===== config.mk =====
export PLATFORM = asap7
export DESIGN_NAME = io_pwm_driver
export DESIGN_NICKNAME = d
export VERILOG_FILES = /design/src/rtl/io_pwm_pkg.sv /design/src/rtl/io_pwm_prescaler.sv /design/src/rtl/io_pwm_driver.sv
export SDC_FILE = /design/constraint.sdc
export NUM_CORES = 1
export LEC_CHECK = 0
export BUFFER_PORTS_ARGS = -buffer_cell BUFx2_ASAP7_75t_R
export CAP_MARGIN = 25
export CORE_UTILIZATION = 40
export CORNER = WC
export CTS_BUF_LIST = BUFx4_ASAP7_75t_R BUFx8_ASAP7_75t_R BUFx16f_ASAP7_75t_R
export DETAILED_ROUTE_END_ITERATION = 8
export GPL_TIMING_DRIVEN = 0
export MAX_ROUTING_LAYER = M5
export PLACE_DENSITY = 0.62
export SETUP_SLACK_MARGIN = 20.0
export SYNTH_ARGS = -nofsm -noshare
export SYNTH_HDL_FRONTEND = slang
export SYNTH_SLANG_ARGS = --single-unit

===== constraint.sdc =====
# times in ps, capacitances in fF
create_clock -name clock -period 615 [get_ports clock]
set_input_delay 92.25 -clock clock [delete_from_list [all_inputs] [get_ports clock]]
set_output_delay 92.25 -clock clock [all_outputs]
set_load 1 [all_outputs]

===== src/rtl/io_pwm_pkg.sv =====
// Shared types and constants for the PWM / static-pattern output stage.
package io_pwm_pkg;

  localparam int REG_CTRL   = 0;
  localparam int REG_DUTY   = 1;
  localparam int REG_PERIOD = 2;
  localparam int REG_MASK   = 3;

  localparam int OUT_STROBE = 8;
  localparam int OUT_EN     = 9;
  localparam int OUT_HB     = 10;

  localparam int PRE_W   = 3;
  localparam int PRESC_W = 7;

  typedef struct packed {
    logic [1:0]       rsvd;
    logic             inv;
    logic [PRE_W-1:0] pre;
    logic             mode;
    logic             en;
  } ctrl_t;

  function automatic logic [7:0] reg_field(input logic [31:0] regs, input int idx);
    return regs[8*idx +: 8];
  endfunction

endpackage


===== src/rtl/io_pwm_prescaler.sv =====
// Clock divider: one-cycle tick every 2^pre clocks, restartable via clear.
module io_pwm_prescaler
  import io_pwm_pkg::*;
(
  input  logic             clock,
  input  logic             reset,
  input  logic             clear,
  input  logic [PRE_W-1:0] pre,
  output logic             tick
);

  logic [PRESC_W-1:0] cnt_q, cnt_d;
  logic [PRESC_W-1:0] term;

  // Terminal count 2^pre - 1 built as a right-aligned run of ones.
  assign term = ~({PRESC_W{1'b1}} << pre);
  assign tick = (cnt_q == term);

  always_comb begin
    cnt_d = cnt_q + 7'd1;
    if (clear || tick) cnt_d = '0;
  end

  always_ff @(posedge clock) begin
    if (reset) cnt_q <= '0;
    else       cnt_q <= cnt_d;
  end

endmodule


===== src/rtl/io_pwm_driver.sv =====
// PWM / direct-pattern pin driver with shadowed register file.
// IO_PWM_GLITCHFREE_EN: shadows reload only at a period wrap or while disabled.
module io_pwm_driver
  import io_pwm_pkg::*;
#(
  parameter int REG_W   = 8,
  parameter int NUM_REG = 4,
  parameter int OUT_W   = 11
) (
  input  logic                     clock,
  input  logic                     reset,
  input  logic [REG_W*NUM_REG-1:0] registers_packed,
  input  logic                     reg_valid,
  output logic [OUT_W-1:0]         data_out
);

  ctrl_t       ctrl_q, ctrl_d, ctrl_in;
  logic [7:0]  duty_q, duty_d;
  logic [7:0]  period_q, period_d;
  logic [7:0]  mask_q, mask_d;
  logic [7:0]  cnt_q, cnt_d;
  logic        hb_q, hb_d;
  logic [OUT_W-1:0] out_q, out_d;

  logic        tick, wrap, load, presc_clr, pwm;
  logic [7:0]  pins;
  logic        unused_rsvd;

  assign ctrl_in     = ctrl_t'(reg_field(registers_packed, REG_CTRL));
  // Reserved ctrl bits ride along in the shadow but drive nothing.
  assign unused_rsvd = ^ctrl_q.rsvd;

  assign wrap = ctrl_q.en && tick && (cnt_q == period_q);

`ifdef IO_PWM_GLITCHFREE_EN
  assign load      = reg_valid && (wrap || !ctrl_q.en);
  assign presc_clr = !ctrl_q.en || load;
`else
  assign load      = reg_valid;
  assign presc_clr = !ctrl_q.en || (load && (ctrl_in.pre != ctrl_q.pre));
`endif

  io_pwm_prescaler u_presc (
    .clock (clock),
    .reset (reset),
    .clear (presc_clr),
    .pre   (ctrl_q.pre),
    .tick  (tick)
  );

  always_comb begin
    ctrl_d   = ctrl_q;
    duty_d   = duty_q;
    period_d = period_q;
    mask_d   = mask_q;
    if (load) begin
      ctrl_d   = ctrl_in;
      duty_d   = reg_field(registers_packed, REG_DUTY);
      period_d = reg_field(registers_packed, REG_PERIOD);
      mask_d   = reg_field(registers_packed, REG_MASK);
    end

    cnt_d = cnt_q;
    hb_d  = hb_q;
    if (!ctrl_q.en) begin
      cnt_d = '0;
      hb_d  = 1'b0;
    end else if (tick) begin
      cnt_d = (cnt_q == period_q) ? 8'd0 : cnt_q + 8'd1;
      if (wrap) hb_d = ~hb_q;
    end

    // duty > period keeps pwm high for the whole period; duty == 0 keeps it low.
    pwm  = (cnt_q < duty_q);
    pins = ctrl_q.mode ? mask_q : (mask_q & {8{pwm}});
    pins = pins ^ {8{ctrl_q.inv}};

    out_d = '0;
    if (ctrl_q.en) begin
      out_d[7:0]        = pins;
      out_d[OUT_STROBE] = wrap;
      out_d[OUT_EN]     = 1'b1;
      out_d[OUT_HB]     = hb_q;
    end
  end

  always_ff @(posedge clock) begin
    if (reset) begin
      ctrl_q   <= '0;
      duty_q   <= '0;
      period_q <= '0;
      mask_q   <= '0;
      cnt_q    <= '0;
      hb_q     <= 1'b0;
      out_q    <= '0;
    end else begin
      ctrl_q   <= ctrl_d;
      duty_q   <= duty_d;
      period_q <= period_d;
      mask_q   <= mask_d;
      cnt_q    <= cnt_d;
      hb_q     <= hb_d;
      out_q    <= out_d;
    end
  end

  assign data_out = out_q;

endmodule


===== asap7_excerpts/config.mk =====
# Excerpt of asap7/config.mk
# The design's config.mk overrides what is set with ?=.
export DONT_USE_CELLS          = *x1p*_ASAP7* *xp*_ASAP7*
export DONT_USE_CELLS          += SDF* ICG*
export IO_PLACER_H             ?= M4
export IO_PLACER_V             ?= M5
export MIN_ROUTING_LAYER       ?= M2
export MIN_CLK_ROUTING_LAYER   ?= M4
export MAX_ROUTING_LAYER       ?= M7

===== asap7_excerpts/tech.lef =====
# Excerpt of asap7/lef/asap7_tech_1x_201209.lef
LAYER M1
  TYPE ROUTING ;
  DIRECTION VERTICAL ;
  PITCH 0.036 ;
  WIDTH 0.018 ;
END M1
LAYER M2
  TYPE ROUTING ;
  DIRECTION HORIZONTAL ;
  WIDTH 0.018 ;
  PITCH 0.045 0.036 ;
END M2
LAYER M3
  TYPE ROUTING ;
  DIRECTION VERTICAL ;
  PITCH 0.036 ;
  WIDTH 0.018 ;
END M3
LAYER M4
  TYPE ROUTING ;
  DIRECTION HORIZONTAL ;
  PITCH 0.048 ;
  WIDTH 0.024 ;
END M4
LAYER M5
  TYPE ROUTING ;
  DIRECTION VERTICAL ;
  PITCH 0.048 ;
  WIDTH 0.024 ;
END M5
LAYER M6
  TYPE ROUTING ;
  DIRECTION HORIZONTAL ;
  PITCH 0.064 ;
  WIDTH 0.032 ;
END M6
LAYER M7
  TYPE ROUTING ;
  DIRECTION VERTICAL ;
  PITCH 0.064 ;
  WIDTH 0.032 ;
  TYPE ROUTING ;
  DIRECTION VERTICAL ;
END M7
# Excerpt of asap7/lef/asap7sc7p5t_28_R_1x_220121a.lef
SITE asap7sc7p5t
  CLASS CORE ;
  SIZE 0.054 BY 0.270 ;
END asap7sc7p5t

===== asap7_excerpts/setRC.tcl =====
# Excerpt of asap7/setRC.tcl
# Resistance in kohm and capacitance in fF, per um of wire. Final timing uses extracted values instead.
set_layer_rc -layer M2 -resistance 4.62311E-02 -capacitance 1.84542E-01
set_layer_rc -layer M3 -resistance 3.63251E-02 -capacitance 1.53955E-01
set_layer_rc -layer M4 -resistance 2.03083E-02 -capacitance 1.89434E-01
set_layer_rc -layer M5 -resistance 1.93005E-02 -capacitance 1.71593E-01
set_layer_rc -layer M6 -resistance 1.18619E-02 -capacitance 1.76146E-01
set_layer_rc -layer M7 -resistance 1.25311E-02 -capacitance 1.47030E-01
set_wire_rc -signal -resistance 3.23151E-02 -capacitance 1.73323E-01
set_wire_rc -clock -resistance 5.13971E-02 -capacitance 1.44549E-01

===== asap7_excerpts/cells.lib =====
/* Parts of the Liberty data used for synthesis and timing (excerpt, values as in the source). It
   holds, for a selection of cell families, the type with the most instances after synthesis. Some
   cells of the worst setup path after layout are included. Delay tables are given for some arcs of
   that path, cut to the rows and columns near its slews and loads. Where several tables fit an
   arc's edges, the slowest sets its delay; tables that set no delay on this path are left out.
   Further tables are examples, with their first few index points only. Units and nominal
   conditions, the same in each file, are given once. Other cells, attributes and tables are
   omitted. */
/* asap7/lib/NLDM/asap7sc7p5t_INVBUF_RVT_SS_nldm_220122.lib.gz */
library (asap7sc7p5t_INVBUF_RVT_SS_nldm_211120) {
  delay_model : table_lookup;
  capacitive_load_unit (1,ff);
  leakage_power_unit : "1pW";
  time_unit : "1ps";
  voltage_unit : "1V";
  input_threshold_pct_fall : 50;
  input_threshold_pct_rise : 50;
  nom_temperature : 100;
  nom_voltage : 0.63;
  output_threshold_pct_fall : 50;
  output_threshold_pct_rise : 50;
  slew_lower_threshold_pct_fall : 10;
  slew_lower_threshold_pct_rise : 10;
  slew_upper_threshold_pct_fall : 90;
  slew_upper_threshold_pct_rise : 90;
  operating_conditions (PVT_0P63V_100C) {
    process : 1;
    temperature : 100;
    voltage : 0.63;
  }
  cell (INVx1_ASAP7_75t_R) {
    area : 0.04374;
    leakage_power () {
      value : 707.158;
    }
    pin (Y) {
      direction : output;
      function : "!A";
    }
    pin (A) {
      direction : input;
      capacitance : 0.578766;
    }
  }
}
/* asap7/lib/NLDM/asap7sc7p5t_OA_RVT_SS_nldm_211120.lib.gz */
library (asap7sc7p5t_OA_RVT_SS_nldm_211120) {
  lu_table_template (delay_template_7x7_x1) {
    variable_1 : input_net_transition;
    variable_2 : total_output_net_capacitance;
  }
  power_lut_template (power_template_7x7_x1) {
    variable_1 : input_transition_time;
    variable_2 : total_output_net_capacitance;
  }
  cell (OA211x2_ASAP7_75t_R) {
    area : 0.11664;
    pin (Y) {
      direction : output;
      function : "(A1 * B * C) + (A2 * B * C)";
      timing () {
        related_pin : "B";
        timing_sense : positive_unate;
        timing_type : combinational;
        when : "(A1 * A2 * C)";
        cell_fall (delay_template_7x7_x1) {
          index_1 ("20, 40");
          index_2 ("1.44, 2.88, 5.76");
          values ( \
            "57.5715, 63.7942, 73.5612", \
            "64.5959, 70.8144, 80.6286" \
          );
        }
      }
    }
    pin (A1) {
      direction : input;
      capacitance : 0.452518;
    }
    pin (A2) {
      direction : input;
      capacitance : 0.481403;
    }
    pin (B) {
      direction : input;
      capacitance : 0.364942;
    }
    pin (C) {
      direction : input;
      capacitance : 0.375156;
    }
  }
  cell (OA21x2_ASAP7_75t_R) {
    area : 0.10206;
    leakage_power () {
      value : 2495.68;
    }
    pin (Y) {
      direction : output;
      function : "(A1 * B) + (A2 * B)";
      internal_power () {
        related_pin : "B";
        when : "(!A1 * A2)";
        rise_power (power_template_7x7_x1) {
          index_1 ("5, 10");
          index_2 ("1.44, 2.88");
          values ( \
            "0.137654, 0.143701", \
            "0.135728, 0.141562" \
          );
        }
      }
    }
    pin (A1) {
      direction : input;
      capacitance : 0.513005;
    }
    pin (A2) {
      direction : input;
      capacitance : 0.542924;
    }
    pin (B) {
      direction : input;
      capacitance : 0.531608;
    }
  }
}
/* asap7/lib/NLDM/asap7sc7p5t_SEQ_RVT_SS_nldm_220123.lib */
library (asap7sc7p5t_SEQ_RVT_SS_nldm_220123) {
  lu_table_template (delay_template_7x7) {
    variable_1 : input_net_transition;
    variable_2 : total_output_net_capacitance;
  }
  power_lut_template (passive_power_template_7x1) {
    variable_1 : input_transition_time;
  }
  cell (DFFHQNx1_ASAP7_75t_R) {
    area : 0.2916;
    leakage_power () {
      value : 3148.24;
    }
    pin (QN) {
      direction : output;
      function : "IQN";
      timing () {
        related_pin : "CLK";
        timing_sense : non_unate;
        timing_type : rising_edge;
        cell_fall (delay_template_7x7) {
          index_1 ("10, 20, 40, 80");
          index_2 ("2.88, 5.76, 11.52");
          values ( \
            "92.1511, 111.196, 142.39", \
            "95.7604, 114.813, 145.952", \
            "102.591, 121.647, 152.842", \
            "113.216, 132.27, 163.476" \
          );
        }
      }
    }
    pin (CLK) {
      direction : input;
      capacitance : 0.446638;
      internal_power () {
        when : "(!D * !QN)";
        fall_power (passive_power_template_7x1) {
          index_1 ("5, 10");
          values ( \
            "0.451302, 0.449199" \
          );
        }
      }
    }
    pin (D) {
      direction : input;
      capacitance : 0.524726;
    }
    ff (IQN,IQNN) {
      clocked_on : "CLK";
      next_state : "!D";
    }
  }
}
/* asap7/lib/NLDM/asap7sc7p5t_SIMPLE_RVT_SS_nldm_211120.lib.gz */
library (asap7sc7p5t_SIMPLE_RVT_SS_nldm_211120) {
  lu_table_template (delay_template_7x7_x1) {
    variable_1 : input_net_transition;
    variable_2 : total_output_net_capacitance;
  }
  cell (NOR2x1_ASAP7_75t_R) {
    area : 0.08748;
    leakage_power () {
      value : 1352.53;
    }
    pin (Y) {
      direction : output;
      function : "(!A * !B)";
    }
    pin (A) {
      direction : input;
      capacitance : 0.940205;
    }
    pin (B) {
      direction : input;
      capacitance : 0.955654;
    }
  }
  cell (NOR2x2_ASAP7_75t_R) {
    area : 0.1458;
    pin (Y) {
      direction : output;
      function : "(!A * !B)";
      timing () {
        related_pin : "A";
        timing_sense : negative_unate;
        timing_type : combinational;
        cell_fall (delay_template_7x7_x1) {
          index_1 ("80, 160, 320");
          index_2 ("2.88, 5.76");
          values ( \
            "38.6908, 49.063", \
            "53.5705, 68.2918", \
            "75.2719, 95.1089" \
          );
        }
      }
    }
    pin (A) {
      direction : input;
      capacitance : 1.81013;
    }
    pin (B) {
      direction : input;
      capacitance : 1.92722;
    }
  }
  cell (OR4x2_ASAP7_75t_R) {
    area : 0.11664;
    pin (Y) {
      direction : output;
      function : "(A) + (B) + (C) + (D)";
      timing () {
        related_pin : "A";
        timing_sense : positive_unate;
        timing_type : combinational;
        cell_fall (delay_template_7x7_x1) {
          index_1 ("40, 80, 160");
          index_2 ("1.44, 2.88");
          values ( \
            "70.7894, 78.1117", \
            "81.7239, 89.0132", \
            "99.0807, 106.64" \
          );
        }
      }
    }
    pin (A) {
      direction : input;
      capacitance : 0.552405;
    }
    pin (B) {
      direction : input;
      capacitance : 0.507768;
    }
    pin (C) {
      direction : input;
      capacitance : 0.505396;
    }
    pin (D) {
      direction : input;
      capacitance : 0.523285;
    }
  }
  cell (XNOR2x1_ASAP7_75t_R) {
    area : 0.17496;
    pin (Y) {
      direction : output;
      function : "(A * B) + (!A * !B)";
      timing () {
        related_pin : "A";
        timing_sense : positive_unate;
        timing_type : combinational;
        when : "B";
        cell_fall (delay_template_7x7_x1) {
          index_1 ("20, 40, 80");
          index_2 ("0.72, 1.44");
          values ( \
            "31.0447, 34.4764", \
            "37.152, 40.7134", \
            "46.0979, 49.8891" \
          );
        }
      }
    }
    pin (A) {
      direction : input;
      capacitance : 1.3931;
    }
    pin (B) {
      direction : input;
      capacitance : 1.40192;
    }
  }
}

### The excerpt's cells in the synthesized netlist

Instances and area:

| cell | count | area of all instances (sq um) |
|---|---|---|
| DFFHQNx1 | 57 | 16.621 |
| NOR2x1 | 41 | 3.587 |
| INVx1 | 37 | 1.618 |
| OA21x2 | 36 | 3.674 |
| OR4x2 | 8 | 0.933 |
| OA211x2 | 6 | 0.700 |
| XNOR2x1 | 2 | 0.350 |
| NOR2x2 | 1 | 0.146 |
| types not in the excerpt (26) | 163 | 16.723 |
| all cells | 351 | 44.352 |

### Cell delays on the worst setup path of the routed design

With extracted wires. A load is pins plus wire; the timer also models wire resistance, so a delay can differ from the table's value at that load.

| launch | value |
|---|---|
| kind | register to register |
| launch clock arrival | 87.3 ps |

Arc by arc:

| cell | arc | transitions | wire delay to the input (ps) | slew at the input (ps) | fanout | load (fF) | arc delay (ps) | arrival at the output (ps) |
|---|---|---|---|---|---|---|---|---|
| DFFHQNx1 | CLK -> QN | rise -> fall | 0.0 | 29.3 | 5 | 4.80 | 111.4 | 198.8 |
| XNOR2x1 | A -> Y | fall -> fall | 0.3 | 76.4 | 1 | 0.49 | 44.1 | 243.2 |
| OA211x2 | C -> Y | fall -> fall | 0.0 | 22.8 | 2 | 1.31 | 60.7 | 303.9 |
| OA211x2 | B -> Y | fall -> fall | 0.1 | 23.3 | 1 | 0.89 | 56.3 | 360.3 |
| AOI221x1 | B1 -> Y | fall -> rise | 0.1 | 21.2 | 9 | 8.06 | 91.8 | 452.2 |
| NOR2x2 | A -> Y | rise -> fall | 2.9 | 189.6 | 8 | 5.55 | 71.7 | 526.8 |
| OR4x2 | A -> Y | fall -> fall | 1.2 | 74.8 | 1 | 0.89 | 77.5 | 605.5 |

| end of the path | value |
|---|---|
| data arrival time | 605.6 ps |
| data required time | 698.6 ps |
| setup slack | 93.0 ps |

==> run summary <==
Global Route Usage Sum -> 0.08445
fin area -> 51.25 µm²
FF/Latch Area -> 16.62 µm²
Max Freq -> 1916 MHz
Die Width -> 12.53 µm
total CTS buffers -> 9
Worst Hold Slack -> 52.15 ps
hold-fix buffers at CTS -> 0
Sw Pwr -> 0.04886 mW
antenna viol nets, final -> 0
period utilization -> 0.8487
ANT cells -> 0
# port buffers -> 42
synthesized cell area -> 44.35 µm²
crit path time final -> 522.0 ps
GP Congestion -> 0.5743
Max Cap Viol -> 0
Final Instance Count excl. Fillers -> 485
M3 Wirelength -> 367 µm
status -> completed
Comb pwr share -> 0.159
sequential share of the synthesized area -> 0.3748
Critical Path Fanout Max -> 9
TNS Setup -> 0 ps
Skew-Pair Late Insertion Delay -> 89 ps
clk buf depth -> 2
Final Hold Fails -> 0
first-pass GRT wire length -> 1284 µm
syn_area_per_cell -> 0.1264 µm²
M4 routed WL -> 49 µm
DIE HEIGHT -> 12.53 µm
dpl ws -> 96.57 ps
fin nets -> 439
GR Overflow Total -> 0
Lkg Pwr -> 630.4 nW
Clock power frac -> 0.344
setup ws final -> 93.03 ps
DRT iter0 DRCs -> 48
VDD IR max -> 1.441 mV
Rows -> 38
drt total wl -> 791 µm
vias post-DR -> 3001
postcts setup bufs -> 0
Die ar. -> 157.0 µm²
Yosys reg bits -> 57
vias in the first global route -> 2941
Setup crit end kind -> flop
Cells after Synth -> 351
Yosys warnings -> 1
final core occ -> 0.4768
multi-input logic area -> 24.06 µm²
Pwr Total -> 0.1854 mW
data arrival time of the critical path -> 606 ps
CORE AREA -> 107.5 µm²
CTS tree -> done
hpwl dp -> 591.7 µm
number of H-tree levels -> 3
io pins -> 46
slowest cell on the critical path -> DFFHQNx1
Slew headroom -> 0.4076
worst path bufs/invs -> 0
post-cts sizing count -> 0
CP Data Required Time -> 699 ps
CP max stage delay -> 111 ps
Power Density -> 3618 nW/µm²
Worst Tran Pin Value -> 189.6 ps
starting density of the core -> 0.4126
TritonRoute pass-1 iters -> 4
CTS sink count -> 57
ys flop type -> DFFHQNx1
sequential power share -> 0.497
crit-path most repeated cell -> OA211x2
share of synthesized registers carrying an async set or reset -> 0
critical path type -> reg2reg
Synth cell types -> 34
max-slew violations -> 0
Sw Share -> 0.2635
uppermost routed layer -> M5
final setup vio count -> 0
cell family with most CP delay -> compound AO/OA/AOI/OAI gates
RSZ-0062 raised after global routing -> false
M2 wire length -> 350 µm
pin count of the biggest net entering global routing -> 11
Critical Path, Cell by Cell -> XNOR2x1 > OA211x2 > OA211x2 > AOI221x1 > NOR2x2 > OR4x2
Cells after DPL -> 469
Critical Path Source Type -> flop
Int Pwr -> 0.1359 mW
Clk pin slew, worst setup/hold paths -> 32 ps
Routed WL per cell -> 1.631 µm
root buffer cell -> BUFx4
Placed Instance Area -> 49.63 µm²
Via density -> 6.188
syn_nets -> 386
worst min path class -> in2reg
layout filler cell count -> 572
share of cells above drive strength 1 -> 0.4254
residual DRC count -> 0
clk_skew -> 5.877 ps
Area Overhead vs Synth -> 15.55%
registers in the layout, indices dropped and copies added (netlist names):
name	cells
hb_q	1
ctrl_q	6
period_q	8
data_out	11
mask_q	8
u_presc.cnt_q	7
cnt_q	8
duty_q	8
worst reg2reg max path: cells and delay by family (launching register included):
| family | cells | stage delay [ps] |
|---|---|---|
| xor+xnor | 1 | 44 |
| compound gates | 3 | 209 |
| flops | 1 | 111 |
| simple gates | 2 | 153 |
cell usage in the layout, fill, tap and decap left out, types with 2 or more instances in the layout:
master,count
BUFx2,65
DFFHQNx1,57
NOR2x1,41
INVx1,37
OA21x2,36
NAND2x1,33
OR3x1,17
AND3x1,17
XOR2x2,10
AND2x2,9
BUFx4,9
AND4x2,8
OR4x2,8
OA211x2,6
AO21x1,5
AO32x1,5
OAI21x1,4
XNOR2x2,4
OR2x2,4
AND5x1,3
AND4x1,3
AO22x1,3
INVx2,3
OR5x1,2
AOI221x1,2
AO211x2,2
BUFx6f,2
XNOR2x1,2
BUFx8,2
cell families after synthesis:
logic type,share of synthesized area
AOI/OAI and AO/OA,0.1746
xor gates and xnor gates,0.05851
adders and majority gates,0.002959
buffers and inverters,0.08284
DFF,0.3748
and+or+nand+nor,0.3064
power groups by stage:
stage	Clock [mW]	Combinational (mW)	Sequential, mW
3_3_place_gp	0	0.0293	0.0953
6_report	0.0638	0.0294	0.0921
2_1_floorplan	0	0.0234	0.0950
5_1_grt	0.0676	0.0309	0.0923
3_5_place_dp	0	0.0294	0.0954
4_1_cts	0.0650	0.0295	0.0922
Yosys cell counts (2+ instances only):
cell	count	area (µm²)
OAI21x1	4	0.4666
XOR2x2	10	1.604
AO22x1	3	0.3937
DFFHQNx1	57	16.62
AND4x1	3	0.3062
BUFx6f	2	0.2916
OR3x1	17	1.487
INVx1	37	1.618
AO211x2	2	0.4666
NAND2x1	33	2.887
XNOR2x2	4	0.6415
AOI221x1	2	0.4082
AND3x1	17	1.487
XNOR2x1	2	0.3499
BUFx2	23	1.677
OA21x2	36	3.674
AO21x1	5	0.4374
AND5x1	3	0.3499
OA211x2	6	0.6998
OR2x2	4	0.3499
AO32x1	5	0.5832
AND4x2	8	0.9331
AND2x2	9	0.7873
OR5x1	2	0.2333
OR4x2	8	0.9331
NOR2x1	41	3.587
worst paths after layout:
path / startpoint / endpoint / slack, ps / cells after the start
max reg2reg: cnt_q[6] / data_out[6] / 93 / 6
min: registers_packed[26] / mask_q[2] / 52 / 4
max: cnt_q[6] / data_out[6] / 93 / 6
min reg2reg: hb_q / data_out[10] / 76 / 1
routing by layer:
metal	track usage	vias up
M7	-	-
M5	0.01939	0
M2	0.1480	1570
M1	-	1283
M4	0.02240	29
M3	0.1270	119
M6	-	0
layout make-up:
type | instances | area share
inverters | 37 | 0.03158
clock buffers | 11 | 0.02475
flip-flops and latches | 57 | 0.3243
plain buffers | 26 | 0.04011
clock inverters | 5 | 0.006828
well taps | 76 | 0.04324
multi-input cells | 231 | 0.4694
repair buffers | 42 | 0.05974
No activity file was read; power rests on OpenSTA's default activity.
